`src/rtl/rs_gf_div_seq.sv`:
```
// Sequential GF(2^m) divider: odat = idat_a * idat_b^(2^m-2) by square-and-multiply.
// Optional RS_GF_DIV_FAST_PATH_EN: trivial operands (b==0, a==0, b==1) bypass the RUN phase.
module rs_gf_div_seq #(
    parameter int m      = 8,
    parameter int irrpol = 285
) (
    input  logic         iclk,
    input  logic         irst_n,
    input  logic         ival,
    input  logic [m-1:0] idat_a,
    input  logic [m-1:0] idat_b,
    output logic         ordy,
    output logic         oval,
    input  logic         irdy,
    output logic [m-1:0] odat,
    output logic         oerr
);

    localparam int CW = $clog2(m);
    localparam logic [m-1:0] POLY_LO = irrpol[m-1:0];

    typedef enum logic [1:0] {
        S_IDLE,
        S_RUN,
        S_DONE
    } state_e;

    state_e        state_q, state_d;
    logic [m-1:0]  acc_q, acc_d;
    logic [m-1:0]  sq_q, sq_d;
    logic [m-1:0]  odat_q, odat_d;
    logic [CW-1:0] cnt_q, cnt_d;
    logic          zero_q, zero_d;
    logic          oerr_q, oerr_d;

    logic [m-1:0]  sq_in;
    logic [m-1:0]  sq_out;
    logic [m-1:0]  prod;

    // MSB-first shift-and-add multiply, reducing by the field polynomial each step.
    function automatic logic [m-1:0] gf_mult_a_by_b(input logic [m-1:0] a, input logic [m-1:0] b);
        logic [m-1:0] p;
        p = '0;
        for (int unsigned i = 0; i < m; i++) begin
            p = {p[m-2:0], 1'b0} ^ (p[m-1] ? POLY_LO : '0);
            if (b[m-1-i]) p = p ^ a;
        end
        return p;
    endfunction

    // Squarer input comes from the divisor at accept and from sq_q while iterating.
    assign sq_in  = (state_q == S_IDLE) ? idat_b : sq_q;
    assign sq_out = gf_mult_a_by_b(sq_in, sq_in);
    assign prod   = gf_mult_a_by_b(acc_q, sq_q);

    always_ff @(posedge iclk or negedge irst_n) begin
        if (!irst_n) begin
            state_q <= S_IDLE;
            acc_q   <= '0;
            sq_q    <= '0;
            cnt_q   <= '0;
            zero_q  <= 1'b0;
            odat_q  <= '0;
            oerr_q  <= 1'b0;
        end else begin
            state_q <= state_d;
            acc_q   <= acc_d;
            sq_q    <= sq_d;
            cnt_q   <= cnt_d;
            zero_q  <= zero_d;
            odat_q  <= odat_d;
            oerr_q  <= oerr_d;
        end
    end

    always_comb begin
        state_d = state_q;
        acc_d   = acc_q;
        sq_d    = sq_q;
        cnt_d   = cnt_q;
        zero_d  = zero_q;
        odat_d  = odat_q;
        oerr_d  = oerr_q;

        case (state_q)
            S_IDLE: begin
                if (ival) begin
                    acc_d   = idat_a;
                    sq_d    = sq_out;
                    cnt_d   = CW'(m - 2);
                    zero_d  = (idat_b == '0);
                    state_d = S_RUN;
`ifdef RS_GF_DIV_FAST_PATH_EN
                    if (idat_b == '0) begin
                        odat_d  = '0;
                        oerr_d  = 1'b1;
                        state_d = S_DONE;
                    end else if (idat_a == '0) begin
                        odat_d  = '0;
                        oerr_d  = 1'b0;
                        state_d = S_DONE;
                    end else if (idat_b == m'(1)) begin
                        odat_d  = idat_a;
                        oerr_d  = 1'b0;
                        state_d = S_DONE;
                    end
`endif
                end
            end
            S_RUN: begin
                acc_d = prod;
                sq_d  = sq_out;
                if (cnt_q == '0) begin
                    odat_d  = zero_q ? '0 : prod;
                    oerr_d  = zero_q;
                    state_d = S_DONE;
                end else begin
                    cnt_d = cnt_q - CW'(1);
                end
            end
            S_DONE: begin
                if (irdy) state_d = S_IDLE;
            end
            default: state_d = S_IDLE;
        endcase
    end

    assign ordy = (state_q == S_IDLE);
    assign oval = (state_q == S_DONE);
    assign odat = odat_q;
    assign oerr = oerr_q;

endmodule

```
`config.mk`:
```
export PLATFORM = asap7
export DESIGN_NAME = rs_gf_div_seq
export DESIGN_NICKNAME = d
export VERILOG_FILES = /design/src/rtl/rs_gf_div_seq.sv
export SDC_FILE = /design/constraint.sdc
export NUM_CORES = 1
export LEC_CHECK = 0
export BUFFER_PORTS_ARGS = -buffer_cell BUFx2_ASAP7_75t_R
export CAP_MARGIN = 20
export CORE_MARGIN = 1.5
export CORE_UTILIZATION = 30
export CORNER = BC
export CTS_CLUSTER_DIAMETER = 5
export CTS_CLUSTER_SIZE = 12
export DETAILED_ROUTE_END_ITERATION = 7
export GPL_TIMING_DRIVEN = 0
export PLACE_DENSITY = 0.53
export SKIP_LAST_GASP = 1
export SLEW_MARGIN = 20
export SYNTH_ARGS = -nofsm -noshare
export SYNTH_HDL_FRONTEND = slang
export SYNTH_SLANG_ARGS = --single-unit
export TNS_END_PERCENT = 30
```
`constraint.sdc`:
```
# times in ps, capacitances in fF
create_clock -name iclk -period 290 [get_ports iclk]
set_clock_uncertainty 10 [all_clocks]
set_input_delay 0 -clock iclk [delete_from_list [all_inputs] [get_ports iclk]]
set_output_delay 0 -clock iclk [all_outputs]
set_load 10 [all_outputs]
```
# ---- After elaboration in Yosys (flattened, before gate mapping)
# Cells that the tools add are included.
dict set report word_totals {
  regBits 31
  latch_bits 0
  ram_bits 0
  romBits 0
  out_inout_bits 11
  word_cells 94
  mem_count 0
}
dict set report op_classes {
  addsub 1
  n_mul 0
  div 0
  order_cmp 0
  eq_ne 6
  shift 0
  mux 43
  bitwise 28
  n_reduce_logical 9
}
# cell n
set ops {}
lappend ops {{two-way mux 8 bit} 20}
lappend ops {{XOR 8 x 5 -> 8 bit} 14}
lappend ops {{XOR 8 bit} 14}
lappend ops {{two-way mux 5 bit} 14}
lappend ops {{case mux 8 bit (2 select lines)} 2}
lappend ops {{logical NOT 8 bit} 1}
lappend ops {{two-way mux 2 bit} 3}
lappend ops {{two-way mux 3 bit} 2}
lappend ops {{inequality test 2 bit (second input constant)} 3}
lappend ops {{case mux 2 bit (3 select lines)} 1}
lappend ops {{case mux 3 bit (2 select lines)} 1}
lappend ops {{AND reduction 2 bit} 3}
lappend ops {{AND reduction 3 bit} 2}
lappend ops {{logical NOT 3 bit} 1}
lappend ops {{subtractor 3 x 1 -> 3 bit (second input constant)} 1}
lappend ops {{== test 2 x 1 -> 1 bit (second input constant)} 1}
lappend ops {{== test 2 bit (second input constant)} 1}
lappend ops {{logical NOT 2 bit} 1}
lappend ops {{inequality test 2 x 1 -> 1 bit (second input constant)} 1}
lappend ops {{nonzero test 2 bit} 1}

# ---- Depth between registers and ports, before layout
# Gate-level depths: netlist of the first run.
dict set report depth {
  depth_word 33
  depth_mapped 9
}

# ---- Least setup slack after synthesis of the first run
# No wires, ideal clock.
dict set report synth_path {
  path_kind {register to register}
  startpoint {register sq_q[6]}
  endpoint {register acc_q[4]}
  arrival_time_ps 229.6
  path_slack_ps 35.5
  stages_incl_launch_ff 10
  path_cell_list {DFFASRHQNx1 BUFx6f NOR2x2 XNOR2x1 XNOR2x1 XNOR2x1 XNOR2x2 XNOR2x1 XNOR2x1 AO221x2}
}
dict set report synth_via {
  elab_chain_len 22
  elab_cells_between_ends 25
  classes_between {mux (13); bitwise (12)}
}
# item line_no
set synth_lines {}
lappend synth_lines {{start: declaration} 30} ;# logic [m-1:0] sq_q, sq_d;
lappend synth_lines {{start signal: assignment} 68} ;# sq_q <= sq_d;
lappend synth_lines {{two-way mux 8 bit (*)} 46} ;# if (b[m-1-i]) p = p ^ a;
lappend synth_lines {{two-way mux 5 bit or XOR 8 x 5 -> 8 bit (tied branches)} 45} ;# p = {p[m-2:0], 1'b0} ^ (p[m-1] ? POLY_LO : '0);
lappend synth_lines {{XOR 8 x 5 -> 8 bit (*)} 45}
lappend synth_lines {{XOR 8 bit or two-way mux 8 bit (tied branches)} 46}
lappend synth_lines {{two-way mux 8 bit (*)} 46}
lappend synth_lines {{XOR 8 x 5 -> 8 bit (*)} 45}
lappend synth_lines {{XOR 8 bit} 46}
lappend synth_lines {{two-way mux 8 bit (*)} 46}
lappend synth_lines {{(+6 left out)} -}
lappend synth_lines {{two-way mux 5 bit or XOR 8 x 5 -> 8 bit (tied branches)} 45}
lappend synth_lines {{XOR 8 x 5 -> 8 bit (*)} 45}
lappend synth_lines {{XOR 8 bit or two-way mux 8 bit (tied branches)} 46}
lappend synth_lines {{two-way mux 8 bit (*)} 46}
lappend synth_lines {{XOR 8 x 5 -> 8 bit (*)} 45}
lappend synth_lines {{XOR 8 bit} 46}
lappend synth_lines {{two-way mux 8 bit (*)} 46}
lappend synth_lines {{case mux 8 bit (2 select lines) (*)} 85} ;# case (state_q)
lappend synth_lines {{end signal: assignment} 59} ;# acc_q <= '0;
lappend synth_lines {{end signal: assignment} 67} ;# acc_q <= acc_d;
lappend synth_lines {{end: declaration} 29} ;# logic [m-1:0] acc_q, acc_d;
# Mark *: on every way between the ends. The rest lies on a longest branch, timed or not.
# A chain may end at the register's enable or synchronous reset.

# ---- Worst setup path after layout of the first run
dict set report layout_path {
  startpoint {register sq_q[6]}
  endpoint {register acc_q[0]}
}
dict set report layout_via {
  elab_chain_len 22
  elab_cells_between_ends 23
  classes_between {mux (11); bitwise (12)}
}
# item line_no
set layout_lines {}
lappend layout_lines {{two-way mux 8 bit (*)} 46}
lappend layout_lines {{two-way mux 5 bit or XOR 8 x 5 -> 8 bit (tied branches)} 45}
lappend layout_lines {{XOR 8 x 5 -> 8 bit (*)} 45}
lappend layout_lines {{XOR 8 bit or two-way mux 8 bit (tied branches)} 46}
lappend layout_lines {{two-way mux 8 bit (*)} 46}
lappend layout_lines {{XOR 8 x 5 -> 8 bit (*)} 45}
lappend layout_lines {{XOR 8 bit} 46}
lappend layout_lines {{two-way mux 8 bit (*)} 46}
lappend layout_lines {{(+6 left out)} -}
lappend layout_lines {{XOR 8 x 5 -> 8 bit (*)} 45}
lappend layout_lines {{XOR 8 bit} 46}
lappend layout_lines {{two-way mux 8 bit (*)} 46}
lappend layout_lines {{two-way mux 5 bit (*)} 45}
lappend layout_lines {{XOR 8 x 5 -> 8 bit (*)} 45}
lappend layout_lines {{XOR 8 bit} 46}
lappend layout_lines {{two-way mux 8 bit (*)} 46}
lappend layout_lines {{case mux 8 bit (2 select lines) (*)} 85}
# Marked as above.

==> impl_metrics.ini, run 1 <==
[outcome]
status = finished, final reports clean

[grt]
grt_usage_pct = 5.03
grt_overflow = 0
grt_pass1_wl_mm = 1.48
grt_pass1_vias = 2971
grt_max_degree = 32

[critical_path]
r2r-end = acc_q[0]$_DFFE_PN0P_
worstReg2RegStart = sq_q[6]$_DFFE_PN0P_
cp_max_fo = 10
cp_num_buf_inv = 3
worstSetupEndpoint = acc_q[0]$_DFFE_PN0P_
reg2reg_depth = 10
path_depth = 10
critPathLaunchType = flop
slowest_stage = DFFASRHQNx1
reg2reg_slack_ps = 16
path_class = reg -> reg
cp_top_family = XOR/XNOR gates
end_kind = flop
cpPeakStageDelay_ps = 57
worstPathCellList = BUFx6f > NOR2x1 > XNOR2x2 > XNOR2x1 > XNOR2x1 > AND3x1 > AO21x1 > BUFx2 > AO22x1 > BUFx2
crit_start = sq_q[6]$_DFFE_PN0P_
cp.arrival_ps = 293
required_ps = 308

[synth]
synth_ff_type = DFFASRHQNx1
ys_top_cells_by_area = DFFASRHQNx1, XNOR2x2, XNOR2x1
synth_warnings = 1
synth_cell_types = 32
synth_area_sq_um = 45.3
synth_seq_cells = 31
async_reset_ff_share_pct = 100
ys_seq_area_share_pct = 25.9
yosysMostFrequentCell = XNOR2x2
synth_cells = 328
yosysTopAreaCellShare_pct = 25.9
synth_area_per_cell_sq_um = 0.138
yosysTopAreaCell = DFFASRHQNx1
synth_common_cells = XNOR2x2, NOR2x1, DFFASRHQNx1

[floorplan]
coreArea_sq_um = 149
rows = 45
die_w_microns = 15.3
dieHeight_microns = 15.3
die_area_sq_um = 234
pin_count = 31
initial_utilization_pct = 30.4

[job]
cap_violations = 0

[place]
post_dp_cell_area_sq_um = 51.5
globalplace.congestion = 0.514
hpwl_microns = 700
io_buffers = 30

[routing]
ant_nets = 0
drt_wl_total_microns = 924
vias = 2991
drtIter0Drc = 42
drc_errors = 0
first_pass_iters = 2
wire_per_inst_microns = 1.74
vias_per_cell = 5.64

[clock_network]
htree_levels = 2
clock-sinks = 31
cts_tree = built
clk_pin_slew_worst_paths_ps = 16
clock_path_buffers = 2
clk_latency_ps = 41
ctsResizeCount = 0
clockRootBuffer = BUFx4
cts_buffers = 5

[sta]
setup-tns-final_ps = 0
finalSetupViolCount = 0
min_period_ps = 274
fin_crit_sh_pct = 94.7
drv_slew = 0
rsz0062_at_grt = no
slew_headroom_pct = 64.0
fmax_mhz = 3640
hold_viol = 0
worst_slew_pin_slew_ps = 115

[worst_hold_path]
hp-class = in -> reg

[final_layout]
diodes = 0
nets = 459
finalInstanceArea_sq_um = 55.7
area.growth.synth_to_final_pct = 22.8
drive_gt1_share_pct = 46.4
## how the worst min path moves through the flow
stage / from / end / depth (start not counted)
3_5_place_dp: irst_n / acc_q[2]$_DFFE_PN0P_ / 1
6_report: idat_a[4] / acc_q[4]$_DFFE_PN0P_ / 5
3_3_place_gp: irst_n / acc_q[2]$_DFFE_PN0P_ / 1
2_1_floorplan: irst_n / acc_q[0]$_DFFE_PN0P_ / 0
4_1_cts: idat_a[4] / acc_q[4]$_DFFE_PN0P_ / 5
5_1_grt: idat_a[4] / acc_q[4]$_DFFE_PN0P_ / 5
## sequential cells by signal, summed over array words and instances, names as in the netlist
register and flops:
acc_q 8, odat 8, sq_q 8, cnt_q 3
state_q 2, oerr 1, zero_q 1
## placed cells by master (no fill, tap or decap), drive strengths merged, types with 5 or more instances in the layout
cell | Yosys | routed
OA21 | 14 | 14
OR2 | 13 | 13
OAI21 | 8 | 8
NAND2 | 11 | 11
INV | 27 | 28
AND3 | 12 | 12
AND2 | 6 | 6
NOR2 | 52 | 52
TIEHI | 1 | 31
DFFASRHQN | 31 | 31
XOR2 | 5 | 5
BUF | 21 | 102
AO21 | 23 | 23
XNOR2 | 82 | 82
## worst min-delay path, delay by kind of cell
kind | cells | cell delay [ps]
buffers and inverters | 2 | 23
AO/OA/AOI/OAI | 2 | 32
AND/OR/NAND/NOR | 1 | 10
## cells by family after synthesis
group / share of synthesized area [%]
compound gates: 14.3
simple gates: 20.3
flops: 25.9
other cells: 0.0965
xor+xnor: 31.7
buf+inv: 7.72
## routing by layer
metal  vias up  global-route usage (%)  routed length, microns
M4          17                    1.40                      50
M1        1179                       -                       -
M3          97                    10.6                     470
M2        1698                    11.5                     389
M6           0                       0                       0
M7           -                       0                       0
M5           0                   0.742                      14
## repair_timing
action | in CTS | in global routing
setup buffers | 0 | 0
hold buffers | 44 | 0
hold endpoints to repair | 48 | 0
## cell type report
| class | instances | area, sq um |
|---|---|---|
| fillers | 746 | 93.3 |
| tie cells | 31 | 1.36 |
| multi-input cells | 248 | 30.0 |
| clock buffers | 7 | 0.919 |
| repair buffers | 74 | 5.39 |
| inverters | 27 | 1.20 |
| well taps | 90 | 2.62 |
| plain buffers | 21 | 2.30 |
| flip-flops and latches | 31 | 11.8 |
| clock inverters | 1 | 0.0729 |
## through the flow
step	hold slack (ps)	cells	util (%)	setup WS, ps
floorplan	-26.9	358	-	35.5
global placement	8.92	478	34.6	19.8
detailed placement	9.36	478	34.6	18.4
CTS	0.102	530	37.4	15.8
global route	0.0578	530	37.4	6.56
finish	1.05	530	37.4	15.5
Power of run 1 is left out: the tool's default activity adds up to more than one toggle a clock period on the data nets, which glitch-free logic cannot reach.
==> run 2, diff against run 1 <==
--- a/config.mk
+++ b/config.mk
@@ -13,8 +13,8 @@
 export CTS_CLUSTER_DIAMETER = 5
 export CTS_CLUSTER_SIZE = 12
 export DETAILED_ROUTE_END_ITERATION = 7
-export GPL_TIMING_DRIVEN = 0
 export PLACE_DENSITY = 0.53
+export SETUP_SLACK_MARGIN = 10.0
 export SKIP_LAST_GASP = 1
 export SLEW_MARGIN = 20
 export SYNTH_ARGS = -nofsm -noshare
==> impl_metrics.ini, run 2 (synthesized netlist as in run 1, its figures left out) <==
[clock_network]
clk_latency_ps = 41
clock_path_buffers = 2
cts_tree = built
cts_buffers = 5
clock-sinks = 31
clk_pin_slew_worst_paths_ps = 16
htree_levels = 2
clockRootBuffer = BUFx4

[grt]
grt_max_degree = 32
grt_pass1_wl_mm = 1.51
grt_overflow = 0
grt_usage_pct = 5.13
grt_pass1_vias = 2927

[critical_path]
r2r-end = acc_q[6]$_DFFE_PN0P_
worstReg2RegStart = acc_q[5]$_DFFE_PN0P_
worstSetupEndpoint = acc_q[6]$_DFFE_PN0P_
cp.arrival_ps = 289
cp_max_fo = 7
reg2reg_depth = 9
required_ps = 307
end_kind = flop
crit_start = acc_q[5]$_DFFE_PN0P_
critPathLaunchType = flop
path_class = reg -> reg
reg2reg_slack_ps = 19

[routing]
wire_per_inst_microns = 1.77
m2_length_microns = 408
ant_nets = 0
vias_per_cell = 5.78
drc_errors = 0
vias = 3080
drtIter0Drc = 55
wl_m3_microns = 463
drt_wl_total_microns = 945
m4_length_microns = 56
first_pass_iters = 2

[floorplan]
die_area_sq_um = 234
initial_utilization_pct = 30.4
pin_count = 31
dieHeight_microns = 15.3
rows = 45
coreArea_sq_um = 149
die_w_microns = 15.3

[sta]
min_period_ps = 271
worst_slew_pin_slew_ps = 106
hold_viol = 0
drv_slew = 0
finalSetupViolCount = 0
fin_crit_sh_pct = 93.6
rsz0062_at_grt = yes
fmax_mhz = 3680
slew_headroom_pct = 67.0
setup-tns-final_ps = 0

[place]
hpwl_microns = 747
globalplace.congestion = 0.541
io_buffers = 30

[worst_hold_path]
hp-class = in -> reg
hold_depth = 5

[final_layout]
area.growth.synth_to_final_pct = 22.3
final_cell_mix = BUFx2, XNOR2x2, NOR2x1
fillerInstances = 745
nets = 462
drive_gt1_share_pct = 46.7
layout_commonest_cell = BUFx2
diodes = 0

[job]
cap_violations = 0

[outcome]
status = finished, final reports clean
-- run 2: cell count changes in the layout (fill, tap and decap cells not counted) --
| cell | change |
|---|---|
| BUFx3 | +19 |
| BUFx4f | -5 |
| BUFx6f | -5 |
| BUFx2 | -4 |
| BUFx8 | -1 |
| INVx3 | -1 |
-- run 2: through the flow --
step,hold slack (ps),cells,setup slack (ps),area [sq um],utilization [%]
2_1_floorplan,-26.9,358,35.5,46.7,-
3_3_place_gp,8.77,480,21.2,51.3,34.4
3_5_place_dp,8.97,480,20.1,51.3,34.4
4_1_cts,0.819,531,16.9,55.3,37.1
5_1_grt,1.88,533,8.37,55.5,37.2
6_report,3.08,533,18.6,55.5,37.2
-- run 2: how the worst min path moves through the flow --
stage | startpoint | to | slack [ps]
2_1_floorplan | irst_n | acc_q[0]$_DFFE_PN0P_ | -27
3_3_place_gp | irdy | state_q[1]$_DFFE_PN0P_ | 9
3_5_place_dp | irdy | state_q[1]$_DFFE_PN0P_ | 9
4_1_cts | idat_a[4] | acc_q[4]$_DFFE_PN0P_ | 0.8
5_1_grt | idat_b[5] | sq_q[5]$_DFFE_PN0P_ | 2
6_report | idat_b[5] | sq_q[5]$_DFFE_PN0P_ | 3
-- run 2: what timing repair did --
| action | CTS | global route |
|---|---|---|
| setup buffers | 0 | 1 |
| setup endpoints to repair | 0 | 2 |
| hold buffers | 43 | 1 |
| endpoints found under the hold margin | 48 | 1 |
| resized for setup | 0 | 0 |
-- run 2: cell type report --
type / instances / area (sq um) / area share (%)
tie cells: 31 / 1.36 / 2.44
inverters: 27 / 1.20 / 2.16
well taps: 90 / 2.62 / 4.73
repair buffers: 98 / 7.61 / 13.7
flip-flops and latches: 31 / 11.8 / 21.2
clock buffers: 8 / 0.889 / 1.60
multi-input cells: 248 / 30.0 / 54.2
-- run 2: worst max-delay path: stages, from the launching register on --
cell         delay [ps]
DFFASRHQNx1          66
BUFx3                26
NOR2x1                9
XNOR2x2              28
XOR2x2               28
XNOR2x2              23
XNOR2x1              16
XNOR2x2              27
AO21x1               18
OAI21x1               6
-- run 2: metal layers --
metal	global-route usage [%]	vias up	share of wire (%)
M7	0	-	0
M6	0	0	0
M5	0.884	0	1.7
M4	1.33	17	5.9
M3	10.5	121	49
M2	12.1	1756	43
M1	-	1186	-
Power of run 2 is left out for the same reason.
==> run 3, diff against run 2 <==
--- a/config.mk
+++ b/config.mk
@@ -7,10 +7,8 @@
 export LEC_CHECK = 0
 export BUFFER_PORTS_ARGS = -buffer_cell BUFx2_ASAP7_75t_R
 export CAP_MARGIN = 20
-export CORE_MARGIN = 1.5
 export CORE_UTILIZATION = 30
 export CORNER = BC
-export CTS_CLUSTER_DIAMETER = 5
 export CTS_CLUSTER_SIZE = 12
 export DETAILED_ROUTE_END_ITERATION = 7
 export PLACE_DENSITY = 0.53
==> impl_metrics.ini, run 3 (synthesized netlist as in run 1, its figures left out) <==
[outcome]
status = complete, but fails checks
violations = hold timing

[sta]
finalSetupViolCount = 0
setup-tns-final_ps = 0
min_period_ps = 273
worst_slack_ps = 16.9
hold_viol = 1
fmax_mhz = 3660
worst_slew_pin_slew_ps = 110
fin_crit_sh_pct = 94.2
slew_headroom_pct = 65.7
drv_slew = 0
rsz0062_at_grt = no
hold_ws_ps = -0.197

[routing]
vias_per_cell = 5.70
drtIter0Drc = 42
drc_errors = 0
wire_per_inst_microns = 1.76
wl_m3_microns = 461
m4_length_microns = 46
ant_nets = 0
drt_wl_total_microns = 928
vias = 3008
m2_length_microns = 408
first_pass_iters = 3

[floorplan]
initial_utilization_pct = 30.4
dieHeight_microns = 14.3
die_w_microns = 14.3
die_area_sq_um = 204
pin_count = 31
coreArea_sq_um = 149
rows = 45

[clock_network]
clk_pin_slew_worst_paths_ps = 14
clockRootBuffer = BUFx4
cts_tree = built
cts_buffers = 5
clock-sinks = 31
clock_path_buffers = 2
htree_levels = 2
clk_latency_ps = 41
cts_setup_buffers = 0
hold_buffers = 39
ctsResizeCount = 0

[grt]
grt_usage_pct = 5.76
grt_overflow = 0
grt_max_degree = 32
grt_pass1_vias = 2969
grt_pass1_wl_mm = 1.50

[critical_path]
path_depth = 9
cp.arrival_ps = 291
critPathLaunchType = flop
required_ps = 307
cp_num_buf_inv = 2
cp_max_fo = 8
worstPathCellList = BUFx3 > OR3x1 > OA211x2 > XNOR2x2 > XNOR2x1 > XNOR2x2 > AO21x1 > OAI21x1 > BUFx2
end_kind = flop
cpPeakStageDelay_ps = 55
reg2reg_depth = 9
slowest_stage = DFFASRHQNx1
path_class = reg -> reg
cp_top_family = XOR/XNOR gates
path_common_cell = XNOR2x2

[job]
cap_violations = 0

[final_layout]
diodes = 0
final_cell_mix = BUFx2, XNOR2x2, NOR2x1
area.growth.synth_to_final_pct = 21.6
layout_commonest_cell = BUFx2
nets = 457
drive_gt1_share_pct = 46.1
finalInstanceArea_sq_um = 55.2

[worst_hold_path]
hp-class = in -> reg
hold_depth = 4

[place]
place_worst_setup_slack_ps = 22.7
globalplace.congestion = 0.545
hpwl_microns = 728
io_buffers = 30
post_dp_cell_area_sq_um = 51.4
## run 3: cell types whose count changed in the layout (fill, tap and decap cells not counted)
cell    change
BUFx6f      +1
BUFx3       -2
BUFx2       -4
## run 3: final timing paths
kind	startpoint	to	slack, ps
worst min register to register	odat[6]$_DFFE_PN0P_	odat[6]$_DFFE_PN0P_	29
worst min-delay path	idat_b[7]	sq_q[1]$_DFFE_PN0P_	-0.2
worst max-delay path	sq_q[3]$_DFFE_PN0P_	acc_q[2]$_DFFE_PN0P_	17
max in group asynchronous	irst_n	sq_q[4]$_DFFE_PN0P_	233
min in group asynchronous	irst_n	acc_q[6]$_DFFE_PN0P_	8
worst max register to register	sq_q[3]$_DFFE_PN0P_	acc_q[2]$_DFFE_PN0P_	17
## run 3: tightest hold or removal path, cell delays in order
cell and delay (ps):
BUFx2 12, AND3x1 13, AO21x1 18, OA21x2 19
## run 3: metrics by stage
stage / utilization [%] / std cells
6_report: 37.0 / 528
5_1_grt: 37.0 / 528
4_1_cts: 37.0 / 527
3_5_place_dp: 34.5 / 480
3_3_place_gp: 34.5 / 480
2_1_floorplan: - / 358
## run 3: final cells by class
cell class / count / area (sq um)
Clock buffer: 8 / 0.889
Fill cell: 730 / 93.8
Inverter: 27 / 1.20
Multi-Input combinational cell: 248 / 30.0
Sequential cell: 31 / 11.8
Tap cell: 90 / 2.62
Tie cell: 31 / 1.36
Timing Repair Buffer: 93 / 7.29
## run 3: routing by layer
metal	vias up	GRT usage [%]	part of all wire [%]
M4	13	1.78	5.0
M1	1180	-	-
M5	0	0.917	1.3
M6	0	0	0
M7	-	0	0
M3	86	11.8	50
M2	1729	13.3	44
Power of run 3 is left out for the same reason.
